### config.mk
export PLATFORM = ihp-sg13g2
export DESIGN_NAME = disp_scan_ctrl_flat
export DESIGN_NICKNAME = d
export VERILOG_FILES = /design/src/rtl/disp_scan_ctrl_pkg.sv /design/src/rtl/disp_scan_ctrl_if.sv /design/src/rtl/disp_scan_ctrl_bcd_7seg.sv /design/src/rtl/disp_scan_ctrl.sv /design/src/flat_wrapper.sv
export SDC_FILE = /design/constraint.sdc
export NUM_CORES = 1
export LEC_CHECK = 0
export ABC_AREA = 1
export BUFFER_PORTS_ARGS = -buffer_cell sg13g2_buf_2
export CAP_MARGIN = 20
export CORE_ASPECT_RATIO = 1.4
export CORE_UTILIZATION = 47
export DETAILED_ROUTE_END_ITERATION = 8
export GPL_TIMING_DRIVEN = 0
export PLACE_DENSITY = 0.69
export SYNTH_ARGS = -nofsm -noshare
export SYNTH_HDL_FRONTEND = slang
export SYNTH_SLANG_ARGS = --single-unit
### constraint.sdc
create_clock -name clk -period 4 [get_ports clk]
set_clock_uncertainty 0.1 [all_clocks]
set_input_delay 0.2 -clock clk [delete_from_list [all_inputs] [get_ports clk]]
set_output_delay 0.2 -clock clk [all_outputs]
set_load 0.01 [all_outputs]
### src/rtl/disp_scan_ctrl_pkg.sv
// ---------------------------------------------------------------------------
// disp_pkg
// Purpose : shared types and constants for the display scan controller.
// Contents: bcd_t digit type, disp_state_t FSM encoding, SEG_BLANK pattern,
//           width constants and a max helper for counter sizing.
// ---------------------------------------------------------------------------
package disp_pkg;

    localparam int unsigned BCD_W = 4;
    localparam int unsigned SEG_W = 7;

    typedef logic [BCD_W-1:0] bcd_t;

    typedef enum logic [1:0] {
        ST_OFF,
        ST_SHOW,
        ST_BLANK
    } disp_state_t;

    // All segments off; also used for non-BCD nibbles.
    localparam logic [SEG_W-1:0] SEG_BLANK = 7'b0000000;

    function automatic int unsigned max_u(input int unsigned a, input int unsigned b);
        return (a > b) ? a : b;
    endfunction

endpackage

### src/rtl/disp_scan_ctrl_if.sv
// ---------------------------------------------------------------------------
// disp_scan_ctrl_if
// Purpose : load handshake carrying a new set of BCD digits to the scanner.
// Signals : disp_bcd_in     digit k in bits [4k+3:4k], digit 0 rightmost
//           disp_load_valid source offers disp_bcd_in
//           disp_load_ready controller can accept a load
// Modports: master = value source, slave = disp_scan_ctrl.
// ---------------------------------------------------------------------------
interface disp_scan_ctrl_if #(
    parameter int unsigned DIGITS = 4
) ();

    logic [4*DIGITS-1:0] disp_bcd_in;
    logic                disp_load_valid;
    logic                disp_load_ready;

    modport master (
        output disp_bcd_in,
        output disp_load_valid,
        input  disp_load_ready
    );

    modport slave (
        input  disp_bcd_in,
        input  disp_load_valid,
        output disp_load_ready
    );

endinterface

### src/rtl/disp_scan_ctrl_bcd_7seg.sv
// ---------------------------------------------------------------------------
// bcd_7seg
// Purpose : BCD to 7-segment decoder, segments {a,b,c,d,e,f,g} active-high.
//           Nibbles A-F decode to all segments off.
// Ports   : bcd_i  4-bit BCD digit
//           seg_o  7-bit segment pattern
// ---------------------------------------------------------------------------
module bcd_7seg
    import disp_pkg::*;
(
    input  bcd_t             bcd_i,
    output logic [SEG_W-1:0] seg_o
);

    always_comb begin
        seg_o = SEG_BLANK;
        case (bcd_i)
            4'd0:    seg_o = 7'b1111110;
            4'd1:    seg_o = 7'b0110000;
            4'd2:    seg_o = 7'b1101101;
            4'd3:    seg_o = 7'b1111001;
            4'd4:    seg_o = 7'b0110011;
            4'd5:    seg_o = 7'b1011011;
            4'd6:    seg_o = 7'b1011111;
            4'd7:    seg_o = 7'b1110000;
            4'd8:    seg_o = 7'b1111111;
            4'd9:    seg_o = 7'b1111011;
            default: seg_o = SEG_BLANK;
        endcase
    end

endmodule

### src/rtl/disp_scan_ctrl.sv
// ---------------------------------------------------------------------------
// disp_scan_ctrl
// Purpose : time-multiplexed scan controller for a DIGITS-wide common-anode
//           7-segment display with a shared decoder, programmable dwell and
//           inter-digit blanking. New values load through a valid/ready
//           handshake into a shadow buffer and only reach the display at a
//           frame boundary (or immediately while the display is off).
// Ports   : clk, rst_n        clock, async active-low reset
//           disp_en           1 = scan, 0 = dark
//           load_if (slave)   disp_bcd_in / disp_load_valid / disp_load_ready
//           disp_seg_out      segments {a..g}, active-high
//           disp_an_out       anodes, active-low one-hot, all-1 = dark
//           disp_frame_out    1-cycle pulse when the shadow value commits
// Config  : LEADING_ZERO_BLANK_EN darkens leading zero digits (digit 0 always
//           shown); undefined shows every digit.
// ---------------------------------------------------------------------------
module disp_scan_ctrl
    import disp_pkg::*;
#(
    parameter int unsigned DIGITS    = 4,
    parameter int unsigned DWELL_CYC = 50000,
    parameter int unsigned BLANK_CYC = 500
) (
    input  logic                clk,
    input  logic                rst_n,
    input  logic                disp_en,
    disp_scan_ctrl_if.slave     load_if,
    output logic [SEG_W-1:0]    disp_seg_out,
    output logic [DIGITS-1:0]   disp_an_out,
    output logic                disp_frame_out
);

    localparam int unsigned BUF_W = BCD_W * DIGITS;
    localparam int unsigned CNT_W = $clog2(max_u(DWELL_CYC, BLANK_CYC) + 1);
    localparam int unsigned IDX_W = (DIGITS > 1) ? $clog2(DIGITS) : 1;

    localparam logic [CNT_W-1:0] DWELL_LAST = CNT_W'(DWELL_CYC - 1);
    // Wraps when BLANK_CYC is 0; the BLANK state is then unreachable.
    localparam logic [CNT_W-1:0] BLANK_LAST = CNT_W'(BLANK_CYC - 1);
    localparam logic [IDX_W-1:0] IDX_LAST   = IDX_W'(DIGITS - 1);

    disp_state_t      state_q,  state_d;
    logic [IDX_W-1:0] idx_q,    idx_d;
    logic [CNT_W-1:0] cnt_q,    cnt_d;
    logic [BUF_W-1:0] active_q, active_d;
    logic [BUF_W-1:0] shadow_q, shadow_d;
    logic             pend_q,   pend_d;
    logic             frame_q,  frame_d;

    logic             boundary;
    logic [IDX_W-1:0] idx_next;
    bcd_t             cur_bcd;
    logic [SEG_W-1:0] dec_seg;
    logic             digit_dark;

    // State registers
    always_ff @(posedge clk or negedge rst_n) begin
        if (!rst_n) begin
            state_q  <= ST_OFF;
            idx_q    <= '0;
            cnt_q    <= '0;
            active_q <= '0;
            shadow_q <= '0;
            pend_q   <= 1'b0;
            frame_q  <= 1'b0;
        end else begin
            state_q  <= state_d;
            idx_q    <= idx_d;
            cnt_q    <= cnt_d;
            active_q <= active_d;
            shadow_q <= shadow_d;
            pend_q   <= pend_d;
            frame_q  <= frame_d;
        end
    end

    assign idx_next = (idx_q == IDX_LAST) ? '0 : idx_q + IDX_W'(1);

    // Scan sequencing, shadow commit and load acceptance
    always_comb begin
        state_d  = state_q;
        idx_d    = idx_q;
        cnt_d    = cnt_q;
        active_d = active_q;
        shadow_d = shadow_q;
        pend_d   = pend_q;
        frame_d  = 1'b0;
        boundary = 1'b0;

        if (!disp_en) begin
            state_d = ST_OFF;
            idx_d   = '0;
            cnt_d   = '0;
        end else begin
            case (state_q)
                ST_OFF: begin
                    state_d = ST_SHOW;
                    idx_d   = '0;
                    cnt_d   = '0;
                end
                ST_SHOW: begin
                    if (cnt_q == DWELL_LAST) begin
                        cnt_d = '0;
                        if (BLANK_CYC != 0) begin
                            state_d = ST_BLANK;
                        end else begin
                            idx_d    = idx_next;
                            boundary = (idx_q == IDX_LAST);
                        end
                    end else begin
                        cnt_d = cnt_q + CNT_W'(1);
                    end
                end
                ST_BLANK: begin
                    if (cnt_q == BLANK_LAST) begin
                        cnt_d    = '0;
                        state_d  = ST_SHOW;
                        idx_d    = idx_next;
                        boundary = (idx_q == IDX_LAST);
                    end else begin
                        cnt_d = cnt_q + CNT_W'(1);
                    end
                end
                default: begin
                    state_d = ST_OFF;
                    idx_d   = '0;
                    cnt_d   = '0;
                end
            endcase
        end

        // While dark there is no frame to tear, so a pending load commits at once.
        if (state_q == ST_OFF) begin
            boundary = 1'b1;
        end

        // Commit needs pend_q=1 and accept needs pend_q=0, so they never collide.
        if (boundary && pend_q) begin
            active_d = shadow_q;
            pend_d   = 1'b0;
            frame_d  = 1'b1;
        end else if (load_if.disp_load_valid && !pend_q) begin
            shadow_d = load_if.disp_bcd_in;
            pend_d   = 1'b1;
        end
    end

    assign load_if.disp_load_ready = ~pend_q;
    assign disp_frame_out          = frame_q;

    assign cur_bcd = active_q[BCD_W*idx_q +: BCD_W];

    bcd_7seg u_dec (
        .bcd_i (cur_bcd),
        .seg_o (dec_seg)
    );

`ifdef LEADING_ZERO_BLANK_EN
    logic [DIGITS-1:0] lz_dark;
    logic              zero_run;

    // Digit k>0 is dark when it and every digit above it hold zero.
    always_comb begin
        lz_dark  = '0;
        zero_run = 1'b1;
        for (int k = int'(DIGITS) - 1; k > 0; k--) begin
            zero_run   = zero_run && (active_q[BCD_W*k +: BCD_W] == 4'd0);
            lz_dark[k] = zero_run;
        end
    end

    assign digit_dark = lz_dark[idx_q];
`else
    assign digit_dark = 1'b0;
`endif

    // Pin drive derived only from registered state
    always_comb begin
        disp_an_out  = '1;
        disp_seg_out = SEG_BLANK;
        if (state_q == ST_SHOW && !digit_dark) begin
            disp_an_out[idx_q] = 1'b0;
            disp_seg_out       = dec_seg;
        end
    end

endmodule

### src/flat_wrapper.sv
// flat-port wrapper written by rule: the top's interface ports become plain ports
module disp_scan_ctrl_flat import disp_pkg::*;
#(
    parameter int unsigned DIGITS    = 4,
    parameter int unsigned DWELL_CYC = 50000,
    parameter int unsigned BLANK_CYC = 500
)
  (clk, rst_n, disp_en, disp_seg_out, disp_an_out, disp_frame_out, load_if_disp_bcd_in, load_if_disp_load_valid, load_if_disp_load_ready);
  disp_scan_ctrl_if #(.DIGITS(DIGITS)) load_if_i ();
  input  logic clk;
  input  logic rst_n;
  input  logic disp_en;
  output logic [SEG_W-1:0] disp_seg_out;
  output logic [DIGITS-1:0] disp_an_out;
  output logic disp_frame_out;
  input wire logic [$bits(load_if_i.disp_bcd_in)-1:0] load_if_disp_bcd_in;
  input wire logic [$bits(load_if_i.disp_load_valid)-1:0] load_if_disp_load_valid;
  output wire logic [$bits(load_if_i.disp_load_ready)-1:0] load_if_disp_load_ready;
  assign load_if_i.disp_bcd_in = load_if_disp_bcd_in;
  assign load_if_i.disp_load_valid = load_if_disp_load_valid;
  assign load_if_disp_load_ready = load_if_i.disp_load_ready;
  disp_scan_ctrl #(.DIGITS(DIGITS), .DWELL_CYC(DWELL_CYC), .BLANK_CYC(BLANK_CYC)) u_core (.clk(clk), .rst_n(rst_n), .disp_en(disp_en), .load_if(load_if_i), .disp_seg_out(disp_seg_out), .disp_an_out(disp_an_out), .disp_frame_out(disp_frame_out));
endmodule
### ihp-sg13g2_excerpts/config.mk
# From ihp-sg13g2/config.mk (excerpt)
# The design's config.mk overrides what is set with ?=.
export DONT_USE_CELLS += \
sg13g2_lgcp_1 \
sg13g2_sighold \
sg13g2_slgcp_1 \
sg13g2_dfrbp_2
export IO_PLACER_V ?= Metal2
export IO_PLACER_H ?= Metal3
export CORE_MARGIN ?= 17.5
export PLACE_DENSITY ?= 0.65
export MIN_ROUTING_LAYER    ?= Metal2
export MAX_ROUTING_LAYER    ?= Metal5
### ihp-sg13g2_excerpts/tech.lef
# From ihp-sg13g2/lef/sg13g2_tech.lef (excerpt)
LAYER Metal1
  TYPE ROUTING ;
  DIRECTION HORIZONTAL ;
  PITCH 0.42 ;
  WIDTH 0.16 ;
END Metal1
LAYER Metal2
  TYPE ROUTING ;
  DIRECTION VERTICAL ;
  PITCH 0.48 ;
  WIDTH 0.20 ;
END Metal2
LAYER Metal3
  TYPE ROUTING ;
  DIRECTION HORIZONTAL ;
  PITCH 0.42 ;
  WIDTH 0.20 ;
END Metal3
LAYER Metal4
  TYPE ROUTING ;
  DIRECTION VERTICAL ;
  PITCH 0.48 ;
  WIDTH 0.20 ;
END Metal4
LAYER Metal5
  TYPE ROUTING ;
  DIRECTION HORIZONTAL ;
  PITCH 0.42 ;
  WIDTH 0.20 ;
END Metal5
# From ihp-sg13g2/lef/sg13g2_stdcell.lef (excerpt)
SITE CoreSite
  CLASS CORE ;
  SIZE 0.48 BY 3.78 ;
END CoreSite
### ihp-sg13g2_excerpts/setRC.tcl
# From ihp-sg13g2/setRC.tcl (excerpt)
# Resistance in kohm and capacitance in pF, per um of wire. Final timing uses extracted values instead.
set_layer_rc -layer Metal2 -resistance 2.53519E-03 -capacitance 1.69121E-04
set_layer_rc -layer Metal3 -resistance 1.54329E-03 -capacitance 1.82832E-04
set_layer_rc -layer Metal4 -resistance 6.31424E-04 -capacitance 1.66454E-04
set_layer_rc -layer Metal5 -resistance 6.84051E-04 -capacitance 8.57431E-05
set_wire_rc -signal -resistance 2.07259E-03 -capacitance 1.73072E-04
set_wire_rc -clock -resistance 2.48603E-03 -capacitance 1.44812E-04
### ihp-sg13g2_excerpts/cells.lib
/* Parts of the Liberty data used for synthesis and timing (excerpt, values as in the source). It
   holds, for a selection of cell families, the type with the most total area after synthesis (run
   1). Some cells of the worst setup path after synthesis (run 1) are included. Delay tables are
   given for some arcs of that path, cut to the rows and columns near its slews and loads. The other
   tables are samples, cut to their first index points. Everything else is left out. */
/* ihp-sg13g2/lib/sg13g2_stdcell_typ_1p20V_25C.lib */
library (sg13g2_stdcell_typ_1p20V_25C) {
  delay_model : table_lookup;
  capacitive_load_unit (1,pf);
  leakage_power_unit : "1pW";
  time_unit : "1ns";
  voltage_unit : "1V";
  nom_temperature : 25;
  nom_voltage : 1.2;
  operating_conditions (sg13g2_stdcell_typ_1p20V_25C) {
    process : 1;
    temperature : 25;
    voltage : 1.2;
  }
  power_lut_template (POWER_7x7ds1) {
    variable_1 : input_transition_time;
    variable_2 : total_output_net_capacitance;
  }
  lu_table_template (TIMING_DELAY_7x7ds1) {
    variable_1 : input_net_transition;
    variable_2 : total_output_net_capacitance;
  }
  power_lut_template (passive_POWER_7x1ds1) {
    variable_1 : input_transition_time;
  }
  cell (sg13g2_and2_1) {
    area : 9.072;
    pin (X) {
      direction : "output";
      function : "(A*B)";
      max_capacitance : 0.3;
      timing () {
        related_pin : "A";
        timing_sense : positive_unate;
        timing_type : combinational;
        cell_rise (TIMING_DELAY_7x7ds1) {
          index_1 ("0.0186, 0.0966");
          index_2 ("0.001, 0.0234");
          values ( \
            "0.0662975, 0.135082", \
            "0.0984872, 0.168245" \
          );
        }
      }
    }
    pin (A) {
      direction : "input";
      capacitance : 0.00254256;
    }
    pin (B) {
      direction : "input";
      capacitance : 0.00253612;
    }
  }
  cell (sg13g2_dfrbpq_1) {
    area : 48.9888;
    cell_leakage_power : 510.516;
    pin (Q) {
      direction : "output";
      function : "IQ";
      max_capacitance : 0.3;
      timing () {
        related_pin : "CLK";
        timing_sense : non_unate;
        timing_type : rising_edge;
        cell_rise (TIMING_DELAY_7x7ds1) {
          index_1 ("0.0186, 0.0966");
          index_2 ("0.001, 0.0234");
          values ( \
            "0.156312, 0.221556", \
            "0.193883, 0.259702" \
          );
        }
      }
    }
    pin (CLK) {
      direction : "input";
      capacitance : 0.00276968;
      internal_power () {
        rise_power (passive_POWER_7x1ds1) {
          index_1 ("0.0186, 0.0966");
          values ( \
            "0.0110468, 0.0106605" \
          );
        }
      }
    }
    pin (D) {
      direction : "input";
      capacitance : 0.00141962;
    }
    pin (RESET_B) {
      direction : "input";
      capacitance : 0.00508666;
    }
    ff (IQ,IQN) {
      clear : "RESET_B'";
      clocked_on : "CLK";
      next_state : "D";
    }
  }
  cell (sg13g2_inv_1) {
    area : 5.4432;
    cell_leakage_power : 63.0032;
    pin (Y) {
      direction : "output";
      function : "!(A)";
      max_capacitance : 0.3;
    }
    pin (A) {
      direction : "input";
      capacitance : 0.00286745;
    }
  }
  cell (sg13g2_nand2_1) {
    area : 7.2576;
    cell_leakage_power : 81.2456;
    pin (Y) {
      direction : "output";
      function : "!(A*B)";
      max_capacitance : 0.3;
    }
    pin (A) {
      direction : "input";
      capacitance : 0.00288593;
    }
    pin (B) {
      direction : "input";
      capacitance : 0.00297812;
    }
  }
  cell (sg13g2_nand4_1) {
    area : 10.8864;
    pin (Y) {
      direction : "output";
      function : "!(A*B*C*D)";
      max_capacitance : 0.3;
      timing () {
        related_pin : "A";
        timing_sense : negative_unate;
        timing_type : combinational;
        cell_fall (TIMING_DELAY_7x7ds1) {
          index_1 ("0.0966, 0.174");
          index_2 ("0.001, 0.0234, 0.039");
          values ( \
            "0.0832838, 0.269501, 0.392465", \
            "0.101703, 0.302745, 0.426483" \
          );
        }
      }
    }
    pin (A) {
      direction : "input";
      capacitance : 0.00287103;
    }
    pin (B) {
      direction : "input";
      capacitance : 0.00301034;
    }
    pin (C) {
      direction : "input";
      capacitance : 0.00302907;
    }
    pin (D) {
      direction : "input";
      capacitance : 0.00299934;
    }
  }
  cell (sg13g2_nor2_1) {
    area : 7.2576;
    cell_leakage_power : 82.9235;
    pin (Y) {
      direction : "output";
      function : "!(A+B)";
      max_capacitance : 0.3;
      timing () {
        related_pin : "B";
        timing_sense : negative_unate;
        timing_type : combinational;
        cell_fall (TIMING_DELAY_7x7ds1) {
          index_1 ("0.0186, 0.0966, 0.174");
          index_2 ("0.001, 0.0234");
          values ( \
            "0.0219387, 0.0737406", \
            "0.0431965, 0.119781", \
            "0.0545436, 0.154157" \
          );
        }
      }
      internal_power () {
        related_pin : "B";
        rise_power (POWER_7x7ds1) {
          index_1 ("0.0186, 0.0966, 0.174");
          index_2 ("0.001, 0.0234");
          values ( \
            "0.00214703, 0.00254861", \
            "0.00206685, 0.00230515", \
            "0.00221496, 0.00228389" \
          );
        }
      }
    }
    pin (A) {
      direction : "input";
      capacitance : 0.00304068;
    }
    pin (B) {
      direction : "input";
      capacitance : 0.00291906;
    }
  }
  cell (sg13g2_o21ai_1) {
    area : 9.072;
    cell_leakage_power : 126.64;
    pin (Y) {
      direction : "output";
      function : "!((A1+A2)*B1)";
      max_capacitance : 0.3;
    }
    pin (A1) {
      direction : "input";
      capacitance : 0.00337155;
    }
    pin (A2) {
      direction : "input";
      capacitance : 0.0033406;
    }
    pin (B1) {
      direction : "input";
      capacitance : 0.00320963;
    }
  }
}
Word-level counts from Yosys, hierarchy flattened
Memory sizes are Yosys's and may differ from the RTL's.
Cells that the tools add are included.
{"block": "totals", "out_inout_bits": 13, "regBits": 54, "mem_count": 1, "wordCells": 56, "inputBits": 20, "romBits": 112, "latchBits": 0, "mem_bits_rw": 0}
{"block": "op_classes", "magnitude_cmp": 2, "shift": 1, "n_mul": 0, "n_eq_ne": 8, "n_div": 0, "addsub": 2, "bitwise": 3, "muxes": 23, "reduce_logical": 9}
{"memory": "(name not given)", "depth": 16, "word_bits": 7, "rd": 1, "rd_ports_with_merged_regs": 0, "wr": 0, "line_no": "disp_scan_ctrl_bcd_7seg.sv:17", "source": "case (bcd_i)"}
{"cell": "$mux W16", "count": 3}
{"cell": "$pmux W16 S2", "count": 1}
{"cell": "$add A16 B1 Y16 const B", "count": 1}
{"cell": "$eq A16 B16 Y1 const B", "count": 1}
{"cell": "$eq A16 B9 Y1 const B", "count": 1}
{"cell": "$shiftx A16 B5 Y4", "count": 1}
{"cell": "$mux W2", "count": 6}
{"cell": "$mux W1", "count": 8}
{"cell": "$mux W7", "count": 1}
{"cell": "$ne A3 B2 Y1 const B", "count": 2}
{"cell": "$pmux W2 S3", "count": 1}
{"cell": "$reduce_and A2 Y1", "count": 3}
{"cell": "$eq A2 B2 Y1 const B", "count": 2}
{"cell": "$mux W4", "count": 1}
{"cell": "$not A4 Y4", "count": 1}
{"cell": "$pmux W2 S2", "count": 1}
{"cell": "$logic_and A1 B1 Y1", "count": 3}
{"cell": "$lt A2 B3 Y1 const B", "count": 1}
{"cell": "$add A2 B1 Y2 const B", "count": 1}
{"cell": "$demux W1 S2", "count": 1}
{"cell": "$eq A2 B1 Y1 const B", "count": 1}
{"cell": "$ge A2 B1 Y1 const B", "count": 1}
{"cell": "$logic_not A2 Y1", "count": 1}
{"cell": "$ne A2 B2 Y1 const B", "count": 1}
{"cell": "3 further kinds", "count": 4}

Longest topological paths before layout
Gate-level depths: netlist (run 1).
{"block": "logic_depth", "depth_word": 8, "depth_mapped": 12, "ltp_nobuf": 12}

Cells and area by module
From an unflattened synthesis (run 1), not the netlist that was laid out.
{"block": "unflattened", "cells_unflattened": 288, "hier_area_um2": 4739.0}
{"module": "disp_scan_ctrl", "cells_per_inst": 265, "instances": 1, "seq_area_each_um2": 2645.4, "area_each_um2": 4481.4}
{"module": "bcd_7seg", "cells_per_inst": 23, "instances": 1, "seq_area_each_um2": 0.0, "area_each_um2": 257.6}

Worst setup path before layout (run 1)
No wires, ideal clock.
{"block": "synth_path", "kind": "flip-flop to flip-flop", "start": "reg u_core.cnt_q[0]", "end": "reg u_core.cnt_q[14]", "synth_period_minus_slack_ns": 1.347, "path_slack_ns": 2.653, "setup_time_ns": 0.116, "required_ns": 3.784, "arrival_time_ns": 1.131, "n_path_buf": 0, "path_stages_with_launch": 10, "cell_sequence": "dfrbpq_1 nand2_2 nor3_2 nand4_1 nor3_2 nand3_1 nor3_2 nor2_1 nor2_1 and2_1"}
{"block": "synth_via", "elab_chain_cells": 4, "elab_cells_between_ends": 7, "cone_classes": "add/sub (1); eq/ne (2); mux (4)"}
{"element": "start: declaration", "line_no": "disp_scan_ctrl.sv:44", "source": "logic [CNT_W-1:0] cnt_q, cnt_d;"}
{"element": "start signal: assignment", "line_no": "disp_scan_ctrl.sv:69", "source": "cnt_q <= cnt_d;"}
{"element": "$add A16 B1 Y16, or another cell as far along", "line_no": "disp_scan_ctrl.sv:111, disp_scan_ctrl.sv:121"}
{"element": "$mux W16 (on tied branches)", "line_no": "disp_scan_ctrl.sv:115, disp_scan_ctrl.sv:102"}
{"element": "$pmux W16 S2 *", "line_no": "disp_scan_ctrl.sv:95", "source": "case (state_q)"}
{"element": "$mux W16 *", "line_no": "disp_scan_ctrl.sv:90", "source": "if (!disp_en) begin"}
{"element": "net u_core.cnt_d[14]", "line_no": "disp_scan_ctrl.sv:44"}
The timed path passes the listed nets; every way through them passes the cells marked *.
A chain may end at the register's enable or synchronous reset.

Worst setup path in the final report (run 1)
{"block": "layout_path", "start": "reg u_core.idx_q[0]", "end": "out disp_seg_out[4]"}
{"block": "layout_via", "elab_chain_cells": 3}
{"element": "start: declaration", "line_no": "disp_scan_ctrl.sv:43", "source": "logic [IDX_W-1:0] idx_q, idx_d;"}
{"element": "start signal: assignment", "line_no": "disp_scan_ctrl.sv:68", "source": "idx_q <= idx_d;"}
{"element": "$shiftx A16 B5 Y4", "line_no": "disp_scan_ctrl.sv:151", "source": "assign cur_bcd = active_q[BCD_W*idx_q +: BCD_W];"}
{"element": "$mem_v2 Z16 W7"}
{"element": "$mux W7", "line_no": "disp_scan_ctrl.sv:181", "source": "if (state_q == ST_SHOW && !digit_dark) begin"}
{"element": "end: declaration", "line_no": "flat_wrapper.sv:13", "source": "output logic [SEG_W-1:0] disp_seg_out;"}
Every way passes these cells.

Cells and area after synthesis (run 1), for the excerpt's cell types
{"cell_type": "dfrbpq_1", "count": 54, "area_um2": 2645.4}
{"cell_type": "nor2_1", "count": 56, "area_um2": 406.4}
{"cell_type": "nand2_1", "count": 50, "area_um2": 362.9}
{"cell_type": "inv_1", "count": 53, "area_um2": 288.5}
{"cell_type": "o21ai_1", "count": 25, "area_um2": 226.8}
{"cell_type": "nand4_1", "count": 2, "area_um2": 21.8}
{"cell_type": "and2_1", "count": 1, "area_um2": 9.1}
{"cell_type": "other types (13)", "count": 66, "area_um2": 625.9}
{"cell_type": "all cells", "count": 307, "area_um2": 4586.7}

Cell delays on the worst setup path before layout (run 1)
No wires, ideal clock.
{"block": "synth_launch", "kind": "flip-flop to flip-flop", "launch_clock_arrival_ns": 0.0000}
{"cell_type": "dfrbpq_1", "pins": "CLK->Q", "edge_in_out": "rise->rise", "in_slew_ns": 0.0000, "fanout": 3, "load_cap_pF": 0.0117, "cell_delay_ns": 0.1785}
{"cell_type": "nand2_2", "pins": "A->Y", "edge_in_out": "rise->fall", "in_slew_ns": 0.0583, "fanout": 3, "load_cap_pF": 0.0111, "cell_delay_ns": 0.0628}
{"cell_type": "nor3_2", "pins": "C->Y", "edge_in_out": "fall->rise", "in_slew_ns": 0.0514, "fanout": 5, "load_cap_pF": 0.0149, "cell_delay_ns": 0.1198}
{"cell_type": "nand4_1", "pins": "A->Y", "edge_in_out": "rise->fall", "in_slew_ns": 0.1317, "fanout": 3, "load_cap_pF": 0.0111, "cell_delay_ns": 0.1783}
{"cell_type": "nor3_2", "pins": "C->Y", "edge_in_out": "fall->rise", "in_slew_ns": 0.1674, "fanout": 4, "load_cap_pF": 0.0118, "cell_delay_ns": 0.1364}
{"cell_type": "nand3_1", "pins": "A->Y", "edge_in_out": "rise->fall", "in_slew_ns": 0.1289, "fanout": 3, "load_cap_pF": 0.0111, "cell_delay_ns": 0.1461}
{"cell_type": "nor3_2", "pins": "C->Y", "edge_in_out": "fall->rise", "in_slew_ns": 0.1279, "fanout": 4, "load_cap_pF": 0.0118, "cell_delay_ns": 0.1274}
{"cell_type": "nor2_1", "pins": "B->Y", "edge_in_out": "rise->fall", "in_slew_ns": 0.1237, "fanout": 1, "load_cap_pF": 0.0028, "cell_delay_ns": 0.0542}
{"cell_type": "nor2_1", "pins": "B->Y", "edge_in_out": "fall->rise", "in_slew_ns": 0.0360, "fanout": 1, "load_cap_pF": 0.0025, "cell_delay_ns": 0.0499}
{"cell_type": "and2_1", "pins": "A->X", "edge_in_out": "rise->rise", "in_slew_ns": 0.0443, "fanout": 1, "load_cap_pF": 0.0014, "cell_delay_ns": 0.0782}
{"block": "synth_capture", "arrival_time_ns": 1.1315, "required_ns": 3.7840, "path_slack_ns": 2.6525}

==> results of run 1 <==
[final timing paths]
kind                                             start                              end  slack (ns)
max reg2reg                  u_core.cnt_q[0]$_DFF_PN0_   u_core.active_q[6]$_DFFE_PN0P_        2.30
max in group asynchronous                        rst_n        u_core.pend_q$_DFFE_PN0P_        2.81
min reg2reg                  u_core.cnt_q[0]$_DFF_PN0_        u_core.cnt_q[0]$_DFF_PN0_        0.19
max                        u_core.idx_q[0]$_DFFE_PN0P_                  disp_seg_out[4]        2.22
min                            load_if_disp_bcd_in[14]  u_core.shadow_q[14]$_DFFE_PN0P_        0.04
min in group asynchronous                        rst_n      u_core.idx_q[1]$_DFFE_PN0P_        0.21
[tightest hold or removal path, cell delays in order]
cell and delay [ns]:
buf_2 0.06, nor2_1 0.06, a21oi_1 0.03
[cell usage in the layout (no fill, tap or decap)]
cell type | synthesis | layout
a22oi_1 | 2 | 2
buf_2 | 0 | 32
inv_2 | 1 | 1
inv_1 | 53 | 55
nand4_1 | 2 | 2
nor2b_1 | 1 | 1
nand3b_1 | 1 | 1
nand2_1 | 50 | 50
nor3_1 | 17 | 17
nor2_1 | 56 | 56
buf_4 | 0 | 9
a21o_1 | 1 | 1
o21ai_1 | 25 | 25
buf_1 | 6 | 20
a21oi_1 | 23 | 23
and3_1 | 1 | 1
nor3_2 | 3 | 3
nand3_1 | 8 | 8
nor4_1 | 1 | 1
dfrbpq_1 | 54 | 54
and2_1 | 1 | 1
nand2_2 | 1 | 1
[flip-flops by register name, indices dropped and copies added (netlist names)]
name and flops:
u_core.disp_frame_out 1, u_core.state_q 2, u_core.cnt_q 16, u_core.active_q 16, u_core.pend_q 1, u_core.idx_q 2
u_core.shadow_q 16
[layout make-up]
| class | instances | area share [%] |
|---|---|---|
| plain buffers | 6 | 0.8505 |
| clock buffers | 9 | 2.551 |
| clock inverters | 2 | 0.2126 |
| inverters | 54 | 5.776 |
| multi-input cells | 193 | 31.29 |
| flip-flops and latches | 54 | 51.67 |
| repair buffers | 46 | 7.654 |
[synthesized netlist by cell type]
| cell type | instances |
|---|---|
| a21oi_1 | 23 |
| o21ai_1 | 25 |
| nand2_1 | 50 |
| nor2b_1 | 1 |
| a22oi_1 | 2 |
| a21o_1 | 1 |
| nand3_1 | 8 |
| dfrbpq_1 | 54 |
| nor4_1 | 1 |
| nor3_1 | 17 |
| nand4_1 | 2 |
| and3_1 | 1 |
| inv_2 | 1 |
| inv_1 | 53 |
| nand3b_1 | 1 |
| nor3_2 | 3 |
| buf_1 | 6 |
| nand2_2 | 1 |
| and2_1 | 1 |
| nor2_1 | 56 |
[metal layers]
layer   track usage (%)  vias to the layer above  share of wire [%]
Metal1                -                     1123                  -
Metal4                0                        3                3.3
Metal3            8.184                       47                 37
Metal2            16.42                      815                 59
Metal5                0                        -               0.18
[logic make-up (layout without fill, tap and decap cells)]
kind of cell / after synthesis / after routing / share of synthesized area, %
buf+inv: 60 / 117 / 7.397
flops: 54 / 54 / 57.68
simple gates: 142 / 142 / 24.68
compound gates: 51 / 51 / 10.24
[power groups by stage]
stage	clock network, mW	registers [mW]	logic, mW
finish	0.190	1.02	0.380
global route	0.213	1.03	0.441
CTS	0.197	1.02	0.385
detailed placement	0	1.03	0.384
global placement	0	1.03	0.358
floorplan	0	1.02	0.254
==> flow_metrics.py, run 1 <==
metrics = {
    "clocking": {
        "cts.repair.resized": 0,
        "cts_hold_repair.buffers": 0,
        "clkLatencyLatePin_ns": 0.23,
        "path_clk_slew_ns": 0.05,
        "clock_sinks": 54,
        "cts-htree-levels": 3,
        "clock-root-buffer": "buf_4",
        "post_cts.repair.setup_buffers": 0,
        "tritoncts": "built",
        "tritoncts.num_buffers": 9,
        "clock_path_buffers": 2,
    },
    "timing": {
        "finalCritPeriodShare_pct": 44.43,
        "measured_slew_at_the_worst_slew_check_pin_ns": 0.3516,
        "hold_viol_final": 0,
        "fin_setup_tns_ns": 0,
        "final_critical_path_setup_slack_ns": 2.223,
        "final-setup-viol-count": 0,
        "clock.fmax_mhz": 562.7,
        "timing.slew.headroom_pct": 85.98,
        "fin_hold_ws_ns": 0.04350,
        "setup_repair_after_global_routing_missed_its_margin": "no",
        "maxSlewViolCount": 0,
        "fanout_violations": 0,
        "finalCriticalPeriod_ns": 1.777,
    },
    "global_routing": {
        "all_layer_global_routing_usage_pct": 5.919,
        "grt_max_degree": 9,
        "grt_first_pass_wirelength_um": 11910,
        "grt_pass1_vias": 1977,
        "antenna_found_initial": 0,
        "grt_overflow": 0,
    },
    "run_status": {
        "outcome": "completed",
    },
    "route": {
        "post_route_ant_nets": 0,
        "avgRoutedWirePerCell_um": 19.94,
        "route.layer.metal2.wl_um": 4307,
        "drt-vias-per-instance": 5.462,
        "dr_wl_metal3_um": 2694,
        "detailedRoute.firstIterationViolations": 109,
        "routed_wl_um": 7257,
        "via_count": 1988,
        "dr_wl_metal4_um": 242,
        "drc": 0,
        "first_pass_iteration_count_of_the_detailed_router": 4,
    },
    "placement": {
        "dp_worst_setup_slack_ns": 2.291,
        "place.gp.congestion": 0.4749,
        "numPlacedInstances": 353,
        "io_buffers": 32,
        "postPlaceCellArea_um2": 4979,
        "detailed_place_hpwl_um": 5884,
    },
    "setup_path": {
        "slowest_stage_cell_crit_path": "o21ai_1",
        "crit_path_cell_trace": "inv_1, nor2_1, nand2_1, o21ai_1, nor2_1, inv_1, nor2_1, o21ai_1, a21oi_1, buf_2",
        "worst_ep_arrival_time_ns": 1.48,
        "worst_ep_required_time_ns": 3.70,
        "worstPathBufferInverterCount": 3,
        "crit_path_max_fanout": 6,
        "cpLargestDelayFamily": "simple AND/OR/NAND/NOR gates",
        "critical_path_depth": 10,
        "type_of_element_capturing_the_critical_path": "primary output",
        "critPathMaxStageDelay_ns": 0.24,
        "r2r.worst_path.cells": 11,
        "worstSetupPathType": "reg -> out",
        "cp_common_cell": "nor2_1",
        "start_kind": "register",
    },
    "power": {
        "p_seq_share_pct": 64.2,
        "power.leakage_nw": 291.6,
        "peakVddDrop_v": 0.002805,
        "total_chip_power_mw": 1.591,
        "p_int_mw": 1.197,
        "combPwrFrac_pct": 23.9,
        "p_sw_mw": 0.3942,
        "power_frac_clock_pct": 11.9,
        "netSwitchingFraction_pct": 24.77,
        "powerDensity_nw_per_um2": 310.8,
    },
    "min_path": {
        "whs_path_depth": 3,
        "hold_path_class": "in -> reg",
    },
    "die": {
        "placement_rows": 30,
        "fp.dieArea_um2": 18000,
        "floorplan.die.width_um": 118.5,
        "die_h_um": 151.9,
        "floorplan.core_area_um2": 9417,
        "io_pins": 33,
        "starting_density_of_the_core_pct": 48.71,
        "nWellTaps": 0,
    },
    "finish": {
        "register_area_um2": 2645,
        "combined_area_of_the_multi_input_logic_cells_um2": 1602,
        "stdcell_area_um2": 5120,
        "fin_util_pct": 54.37,
        "post_route_cells_drive_above_1_share_pct": 12.64,
        "flow.area_growth_from_synthesis_pct": 11.63,
        "antennaDiodeCount": 0,
        "total_of_fill_cells_in_the_finished_design": 524,
        "layoutNonFillerInstCount": 364,
        "design.final.nets": 384,
    },
    "synthesis": {
        "post_synth_instance_area_um2": 4587,
        "synthDominantAreaCellType": "dfrbpq_1",
        "synth-warning-count": 1,
        "synth.avg_cell_area_um2": 14.94,
        "ys_types": 20,
        "cell_types_occupying_the_most_area_after_synthesis": "dfrbpq_1, nor2_1, nand2_1, inv_1, o21ai_1",
        "seq_area_frac_synth_pct": 57.68,
        "synth_nets": 327,
        "syn_inst": 307,
        "synth_seq_cells": 54,
        "area_share_of_the_largest_cell_type_after_synthesis_pct": 57.68,
    },
    "job": {
        "max-cap-violations": 0,
    },
}
No activity file was read; power rests on OpenSTA's default activity.
==> inputs of run 2 (changes only) <==
--- a/config.mk
+++ b/config.mk
@@ -12,7 +12,7 @@
 export CORE_UTILIZATION = 47
 export DETAILED_ROUTE_END_ITERATION = 8
 export GPL_TIMING_DRIVEN = 0
-export PLACE_DENSITY = 0.69
+export PLACE_DENSITY = 0.71
 export SYNTH_ARGS = -nofsm -noshare
 export SYNTH_HDL_FRONTEND = slang
 export SYNTH_SLANG_ARGS = --single-unit
==> constraint.sdc (replaced) <==
create_clock -name clk -period 1.4 [get_ports clk]
set_clock_uncertainty 0.1 [all_clocks]
set_input_delay 0.07 -clock clk [delete_from_list [all_inputs] [get_ports clk]]
set_output_delay 0.07 -clock clk [all_outputs]
set_load 0.01 [all_outputs]
==> run 2 against run 1 <==
  * The flow now finishes with violations (negative setup slack)
  * Cell count rose by 18%
  * Critical path type is now reg -> reg
  * Core utilization increased by 11 points
  * Clock power grew to 2.9 times the previous value
  * Sequential share of layout area down 8.5 points
==> flow_metrics.py, run 2 (same netlist as run 1, synthesis figures left out) <==
metrics = {
    "run_status": {
        "outcome": "complete, but fails checks",
        "failed_checks": "negative setup slack",
    },
    "finish": {
        "most_common_cell_after_layout_fill_and_taps_aside": "dfrbpq_1",
        "layoutNonFillerInstCount": 431,
        "fin_util_pct": 65.28,
        "flow.area_growth_from_synthesis_pct": 34.02,
        "post_route_cells_drive_above_1_share_pct": 24.36,
        "largest_registers": "u_core.active_q x16, u_core.cnt_q x16, u_core.shadow_q x16",
        "antennaDiodeCount": 0,
        "design.final.nets": 451,
        "mostFrequentLayoutCells": "dfrbpq_1, buf_1, inv_1",
    },
    "route": {
        "first_pass_iteration_count_of_the_detailed_router": 4,
        "via_count": 2298,
        "avgRoutedWirePerCell_um": 20.00,
        "post_route_ant_nets": 0,
        "detailedRoute.firstIterationViolations": 129,
        "routed_wl_um": 8622,
        "drt-vias-per-instance": 5.332,
        "drc": 0,
    },
    "power": {
        "netSwitchingFraction_pct": 25.11,
        "p_int_mw": 3.802,
        "p_sw_mw": 1.275,
        "peakVddDrop_v": 0.008844,
        "powerDensity_nw_per_um2": 826.0,
        "power_frac_clock_pct": 10.9,
        "power.leakage_nw": 243.9,
        "p_seq_share_pct": 57.6,
        "combPwrFrac_pct": 31.5,
    },
    "global_routing": {
        "antenna_found_initial": 0,
        "grt_overflow": 0,
        "all_layer_global_routing_usage_pct": 7.000,
        "grt_pass1_vias": 2268,
        "grt_first_pass_wirelength_um": 14070,
        "grt_max_degree": 9,
    },
    "die": {
        "fp.dieArea_um2": 18000,
        "nWellTaps": 0,
        "die_h_um": 151.9,
        "floorplan.core_area_um2": 9417,
        "io_pins": 33,
        "floorplan.die.width_um": 118.5,
        "starting_density_of_the_core_pct": 48.71,
        "placement_rows": 30,
    },
    "setup_path": {
        "start_kind": "register",
        "ff2ff_setup_slack_ns": -0.14,
        "worstSetupStartpoint": "u_core.cnt_q[0]$_DFF_PN0_",
        "crit-reg2reg-capture": "u_core.cnt_q[3]$_DFF_PN0_",
        "r2r.worst_path.cells": 16,
        "start_of_the_worst_register_to_register_path": "u_core.cnt_q[0]$_DFF_PN0_",
        "worst_ep_arrival_time_ns": 1.54,
        "crit_path_max_fanout": 2,
        "worst_ep_required_time_ns": 1.40,
        "type_of_element_capturing_the_critical_path": "register",
        "worstSetupPathType": "reg -> reg",
        "crit_end": "u_core.cnt_q[3]$_DFF_PN0_",
    },
    "clocking": {
        "clkLatencyLatePin_ns": 0.23,
        "cts-htree-levels": 3,
        "tritoncts.num_buffers": 9,
        "clock-root-buffer": "buf_4",
        "tritoncts": "built",
        "clock_path_buffers": 2,
        "path_clk_slew_ns": 0.05,
        "clock_sinks": 54,
    },
    "timing": {
        "measured_slew_at_the_worst_slew_check_pin_ns": 0.3530,
        "final_critical_path_setup_slack_ns": -0.1352,
        "hold_viol_final": 0,
        "timing.slew.headroom_pct": 85.92,
        "maxSlewViolCount": 0,
        "final-setup-viol-count": 29,
        "finalCritPeriodShare_pct": 109.7,
        "fanout_violations": 0,
        "setup_repair_after_global_routing_missed_its_margin": "yes",
        "finalCriticalPeriod_ns": 1.535,
        "clock.fmax_mhz": 651.4,
    },
    "min_path": {
        "hold_path_class": "in -> reg",
    },
    "job": {
        "max-cap-violations": 0,
    },
    "placement": {
        "detailed_place_hpwl_um": 5972,
        "io_buffers": 32,
        "numPlacedInstances": 354,
        "place.gp.congestion": 0.4735,
    },
}
[run 2: changes by cell type in the layout (fill, tap and decap cells not counted), moves of 5 or more]
| cell | previous run | this run |
|---|---|---|
| nor2_1 | 56 | 40 |
| inv_2 | 1 | 8 |
| inv_1 | 55 | 46 |
| buf_2 | 32 | 45 |
| nand2_2 | 1 | 6 |
| buf_1 | 20 | 47 |
| dlygate4sd3_1 | 0 | 17 |
| nand2_1 | 50 | 45 |
| nor2_2 | 0 | 16 |
| buf_8 | 0 | 7 |
[run 2: final cells by class]
type,count,area [um2]
multi-input cells,193,1700
flip-flops and latches,54,2651
clock inverters,2,10.89
clock buffers,9,130.6
inverters,54,326.6
repair buffers,113,1236
fillers,475,3270
plain buffers,6,92.53
[run 2: metal layers]
metal | routed length [um] | track usage, % | vias to the layer above
Metal1 | - | - | 1265
Metal3 | 2977 | 8.742 | 58
Metal5 | 0 | 0 | -
Metal2 | 5248 | 19.78 | 975
Metal4 | 396 | 0.8468 | 0
[run 2: how the worst min path moves through the flow]
stage / depth (start not counted) / to / slack [ns] / start
finish: 4 / u_core.shadow_q[1]$_DFFE_PN0P_ / 0.04 / load_if_disp_load_valid
global route: 4 / u_core.shadow_q[0]$_DFFE_PN0P_ / 0.04 / load_if_disp_load_valid
CTS: 4 / u_core.shadow_q[0]$_DFFE_PN0P_ / 0.03 / load_if_disp_load_valid
detailed placement: 3 / u_core.shadow_q[3]$_DFFE_PN0P_ / 0.15 / load_if_disp_bcd_in[3]
global placement: 3 / u_core.shadow_q[8]$_DFFE_PN0P_ / 0.14 / load_if_disp_bcd_in[8]
floorplan: 0 / u_core.active_q[0]$_DFFE_PN0P_ / 0.07 / rst_n
[run 2: repair_timing]
item,CTS,global route
setup buffers,48,9
endpoints found under the hold margin,17,0
hold buffers,17,0
pin swaps,15,20
setup endpoints to repair,30,39
gates resized for setup,50,24
[run 2: critical path, cell delays in order (launching register included)]
cell	delay [ns]
dfrbpq_2	0.20
nand2_2	0.07
buf_2	0.09
buf_2	0.07
buf_1	0.07
buf_1	0.07
buf_2	0.08
buf_2	0.07
buf_1	0.07
buf_1	0.07
buf_1	0.07
buf_1	0.06
buf_1	0.07
buf_2	0.07
nor2_2	0.06
nor2_1	0.04
nor3_1	0.08
[run 2: metrics by stage]
stage	area (um2)	setup WS, ns	TNS, ns	hold slack (ns)	power (mW)
4_1_cts	6049	-0.08518	-1.682	0.03224	5.038
5_1_grt	6147	-0.2707	-6.841	0.04026	5.381
2_1_floorplan	4587	0.05251	0	0.06701	3.636
3_5_place_dp	4986	-0.3267	-5.428	0.1466	4.055
6_report	6147	-0.1352	-2.767	0.03968	5.077
3_3_place_gp	4877	-0.1732	-3.150	0.1444	3.966
[run 2: power groups by stage]
stage | Sequential (mW) | Combinational (mW) | Clock [mW]
floorplan | 2.91 | 0.726 | 0
global placement | 2.94 | 1.02 | 0
detailed placement | 2.95 | 1.11 | 0
CTS | 2.92 | 1.54 | 0.573
global route | 2.95 | 1.80 | 0.628
finish | 2.92 | 1.60 | 0.555
==> inputs of run 3 (changes only) <==
--- a/config.mk
+++ b/config.mk
@@ -12,7 +12,7 @@
 export CORE_UTILIZATION = 47
 export DETAILED_ROUTE_END_ITERATION = 8
 export GPL_TIMING_DRIVEN = 0
-export PLACE_DENSITY = 0.71
+export PLACE_DENSITY = 0.69
 export SYNTH_ARGS = -nofsm -noshare
 export SYNTH_HDL_FRONTEND = slang
 export SYNTH_SLANG_ARGS = --single-unit
==> constraint.sdc (replaced) <==
create_clock -name clk -period 1.5 [get_ports clk]
set_clock_uncertainty 0.1 [all_clocks]
set_input_delay 0.3 -clock clk [delete_from_list [all_inputs] [get_ports clk]]
set_output_delay 0.3 -clock clk [all_outputs]
set_load 0.01 [all_outputs]
==> run 3 against run 2 <==
  * The flow still finishes with violations (negative setup slack)
  * First-iteration DRC count is 28% lower
  * Die area stayed put
  * Worst setup slack worse by 0.082 ns
  * Power is 5.5% lower
  * Clock-buffer cell count stayed put
  * Clock power is 8.3% lower
  * Via count is 4.1% lower
  * Worst hold slack better by 0.10 ns
  * Cell count is 5.3% lower
  * Core utilization is 3.5 points lower
  * Sequential share of layout area is 2.5 points higher
  * Highest routed layer is now Metal5
==> flow_metrics.py, run 3 (same netlist as run 1, synthesis figures left out) <==
metrics = {
    "run_status": {
        "outcome": "complete, but fails checks",
        "failed_checks": "negative setup slack",
    },
    "placement": {
        "dp_worst_setup_slack_ns": -0.2090,
        "detailed_place_hpwl_um": 5884,
        "place.gp.congestion": 0.4749,
        "io_buffers": 32,
        "postPlaceCellArea_um2": 4979,
    },
    "global_routing": {
        "grt_first_pass_wirelength_um": 12710,
        "all_layer_global_routing_usage_pct": 6.313,
        "grt_max_degree": 9,
        "grt_overflow": 0,
        "grt_pass1_vias": 2070,
        "antenna_found_initial": 0,
    },
    "clocking": {
        "clock-root-buffer": "buf_4",
        "tritoncts": "built",
        "clkLatencyLatePin_ns": 0.23,
        "tritoncts.num_buffers": 9,
        "clock_path_buffers": 2,
        "clock_sinks": 54,
        "path_clk_slew_ns": 0.05,
        "cts-htree-levels": 3,
    },
    "setup_path": {
        "crit_path_max_fanout": 5,
        "worst_ep_arrival_time_ns": 1.32,
        "worst_ep_required_time_ns": 1.10,
        "start_kind": "register",
        "type_of_element_capturing_the_critical_path": "primary output",
        "worstSetupPathType": "reg -> out",
    },
    "timing": {
        "final-setup-viol-count": 11,
        "final_critical_path_setup_slack_ns": -0.2172,
        "finalCritPeriodShare_pct": 114.5,
        "clock.fmax_mhz": 582.3,
        "hold_viol_final": 0,
        "fin_setup_tns_ns": -1.402,
        "fin_hold_ws_ns": 0.1440,
        "finalCriticalPeriod_ns": 1.717,
        "timing.slew.headroom_pct": 87.84,
        "measured_slew_at_the_worst_slew_check_pin_ns": 0.3048,
        "maxSlewViolCount": 0,
        "fanout_violations": 0,
        "setup_repair_after_global_routing_missed_its_margin": "yes",
    },
    "route": {
        "first_pass_iteration_count_of_the_detailed_router": 4,
        "drt-vias-per-instance": 5.402,
        "dr_wl_metal4_um": 367,
        "detailedRoute.firstIterationViolations": 93,
        "routed_wl_um": 8395,
        "post_route_ant_nets": 0,
        "drc": 0,
        "highest_layer": "Metal5",
        "avgRoutedWirePerCell_um": 20.58,
        "route.layer.metal2.wl_um": 5149,
        "via_count": 2204,
        "dr_wl_metal3_um": 2831,
    },
    "die": {
        "placement_rows": 30,
        "io_pins": 33,
        "nWellTaps": 0,
        "starting_density_of_the_core_pct": 48.71,
        "fp.dieArea_um2": 18000,
        "floorplan.die.width_um": 118.5,
        "die_h_um": 151.9,
        "floorplan.core_area_um2": 9417,
    },
    "min_path": {
        "hold_path_class": "in -> reg",
    },
    "finish": {
        "design.final.nets": 428,
        "most_common_cell_after_layout_fill_and_taps_aside": "buf_1",
        "largest_registers": "u_core.active_q x16, u_core.cnt_q x16, u_core.shadow_q x16",
        "post_route_cells_drive_above_1_share_pct": 25.98,
        "flow.area_growth_from_synthesis_pct": 26.74,
        "stdcell_area_um2": 5813,
        "antennaDiodeCount": 0,
        "mostFrequentLayoutCells": "buf_1, dfrbpq_1, inv_1",
    },
    "job": {
        "max-cap-violations": 0,
    },
    "power": {
        "power.leakage_nw": 258.6,
        "p_sw_mw": 1.252,
        "peakVddDrop_v": 0.01070,
        "combPwrFrac_pct": 32.1,
        "total_chip_power_mw": 4.797,
        "p_seq_share_pct": 57.2,
        "powerDensity_nw_per_um2": 825.1,
        "p_int_mw": 3.545,
        "power_frac_clock_pct": 10.6,
        "netSwitchingFraction_pct": 26.09,
    },
}
-- run 3: cell count changes in the layout (fill, tap and decap cells not counted), sizes merged --
cell	change
buf	-6
dlygate4sd3	-17
-- run 3: final timing paths --
path	startpoint	endpoint	slack (ns)	cells past startpoint
max in group asynchronous	rst_n	u_core.shadow_q[13]$_DFFE_PN0P_	0.21	5
min in group asynchronous	rst_n	u_core.idx_q[1]$_DFFE_PN0P_	0.30	2
max	u_core.idx_q[1]$_DFFE_PN0P_	disp_seg_out[3]	-0.22	11
min reg2reg	u_core.active_q[14]$_DFFE_PN0P_	u_core.active_q[14]$_DFFE_PN0P_	0.19	2
max reg2reg	u_core.cnt_q[1]$_DFF_PN0_	u_core.active_q[3]$_DFFE_PN0P_	-0.01	11
min	load_if_disp_bcd_in[0]	u_core.shadow_q[0]$_DFFE_PN0P_	0.14	3
-- run 3: metrics by stage --
stage	instances	utilization [%]
6_report	408	61.73
5_1_grt	408	61.73
4_1_cts	388	57.44
3_5_place_dp	353	52.87
3_3_place_gp	339	51.79
2_1_floorplan	307	-
-- run 3: worst max-delay path, cell delays in order (launching register included) --
cell and delay [ns]:
dfrbpq_2 0.21, buf_2 0.08, nor2_2 0.12, nand2_2 0.06
o21ai_1 0.06, nor2_2 0.06, buf_1 0.08, nor2_2 0.06
buf_1 0.09, a21oi_1 0.09, a21oi_2 0.09, buf_2 0.09
-- run 3: cell type report --
cell class	instances	area, um2
fillers	489	3603
flip-flops and latches	54	2653
multi-input cells	193	1744
repair buffers	91	894.5
inverters	54	312.1
clock buffers	9	130.6
plain buffers	5	68.95
clock inverters	2	10.89
-- run 3: layer usage --
layer   track usage [%]  vias up
Metal4                0        5
Metal2            17.96      910
Metal5                0        -
Metal1                -     1223
Metal3            8.383       66
-- run 3: timing repair --
item | in CTS | in global routing
gates resized for setup | 33 | 39
gates cloned | 0 | 0
setup endpoints to repair | 29 | 31
hold buffers | 0 | 0
pin swaps | 23 | 25
setup buffers | 26 | 20
-- run 3: power groups by stage --
stage	Sequential (mW)	Clock (mW)	Combinational, mW
3_5_place_dp	2.75	0	1.02
6_report	2.75	0.509	1.54
4_1_cts	2.73	0.527	1.18
3_3_place_gp	2.75	0	0.955
2_1_floorplan	2.72	0	0.677
5_1_grt	2.77	0.570	1.72
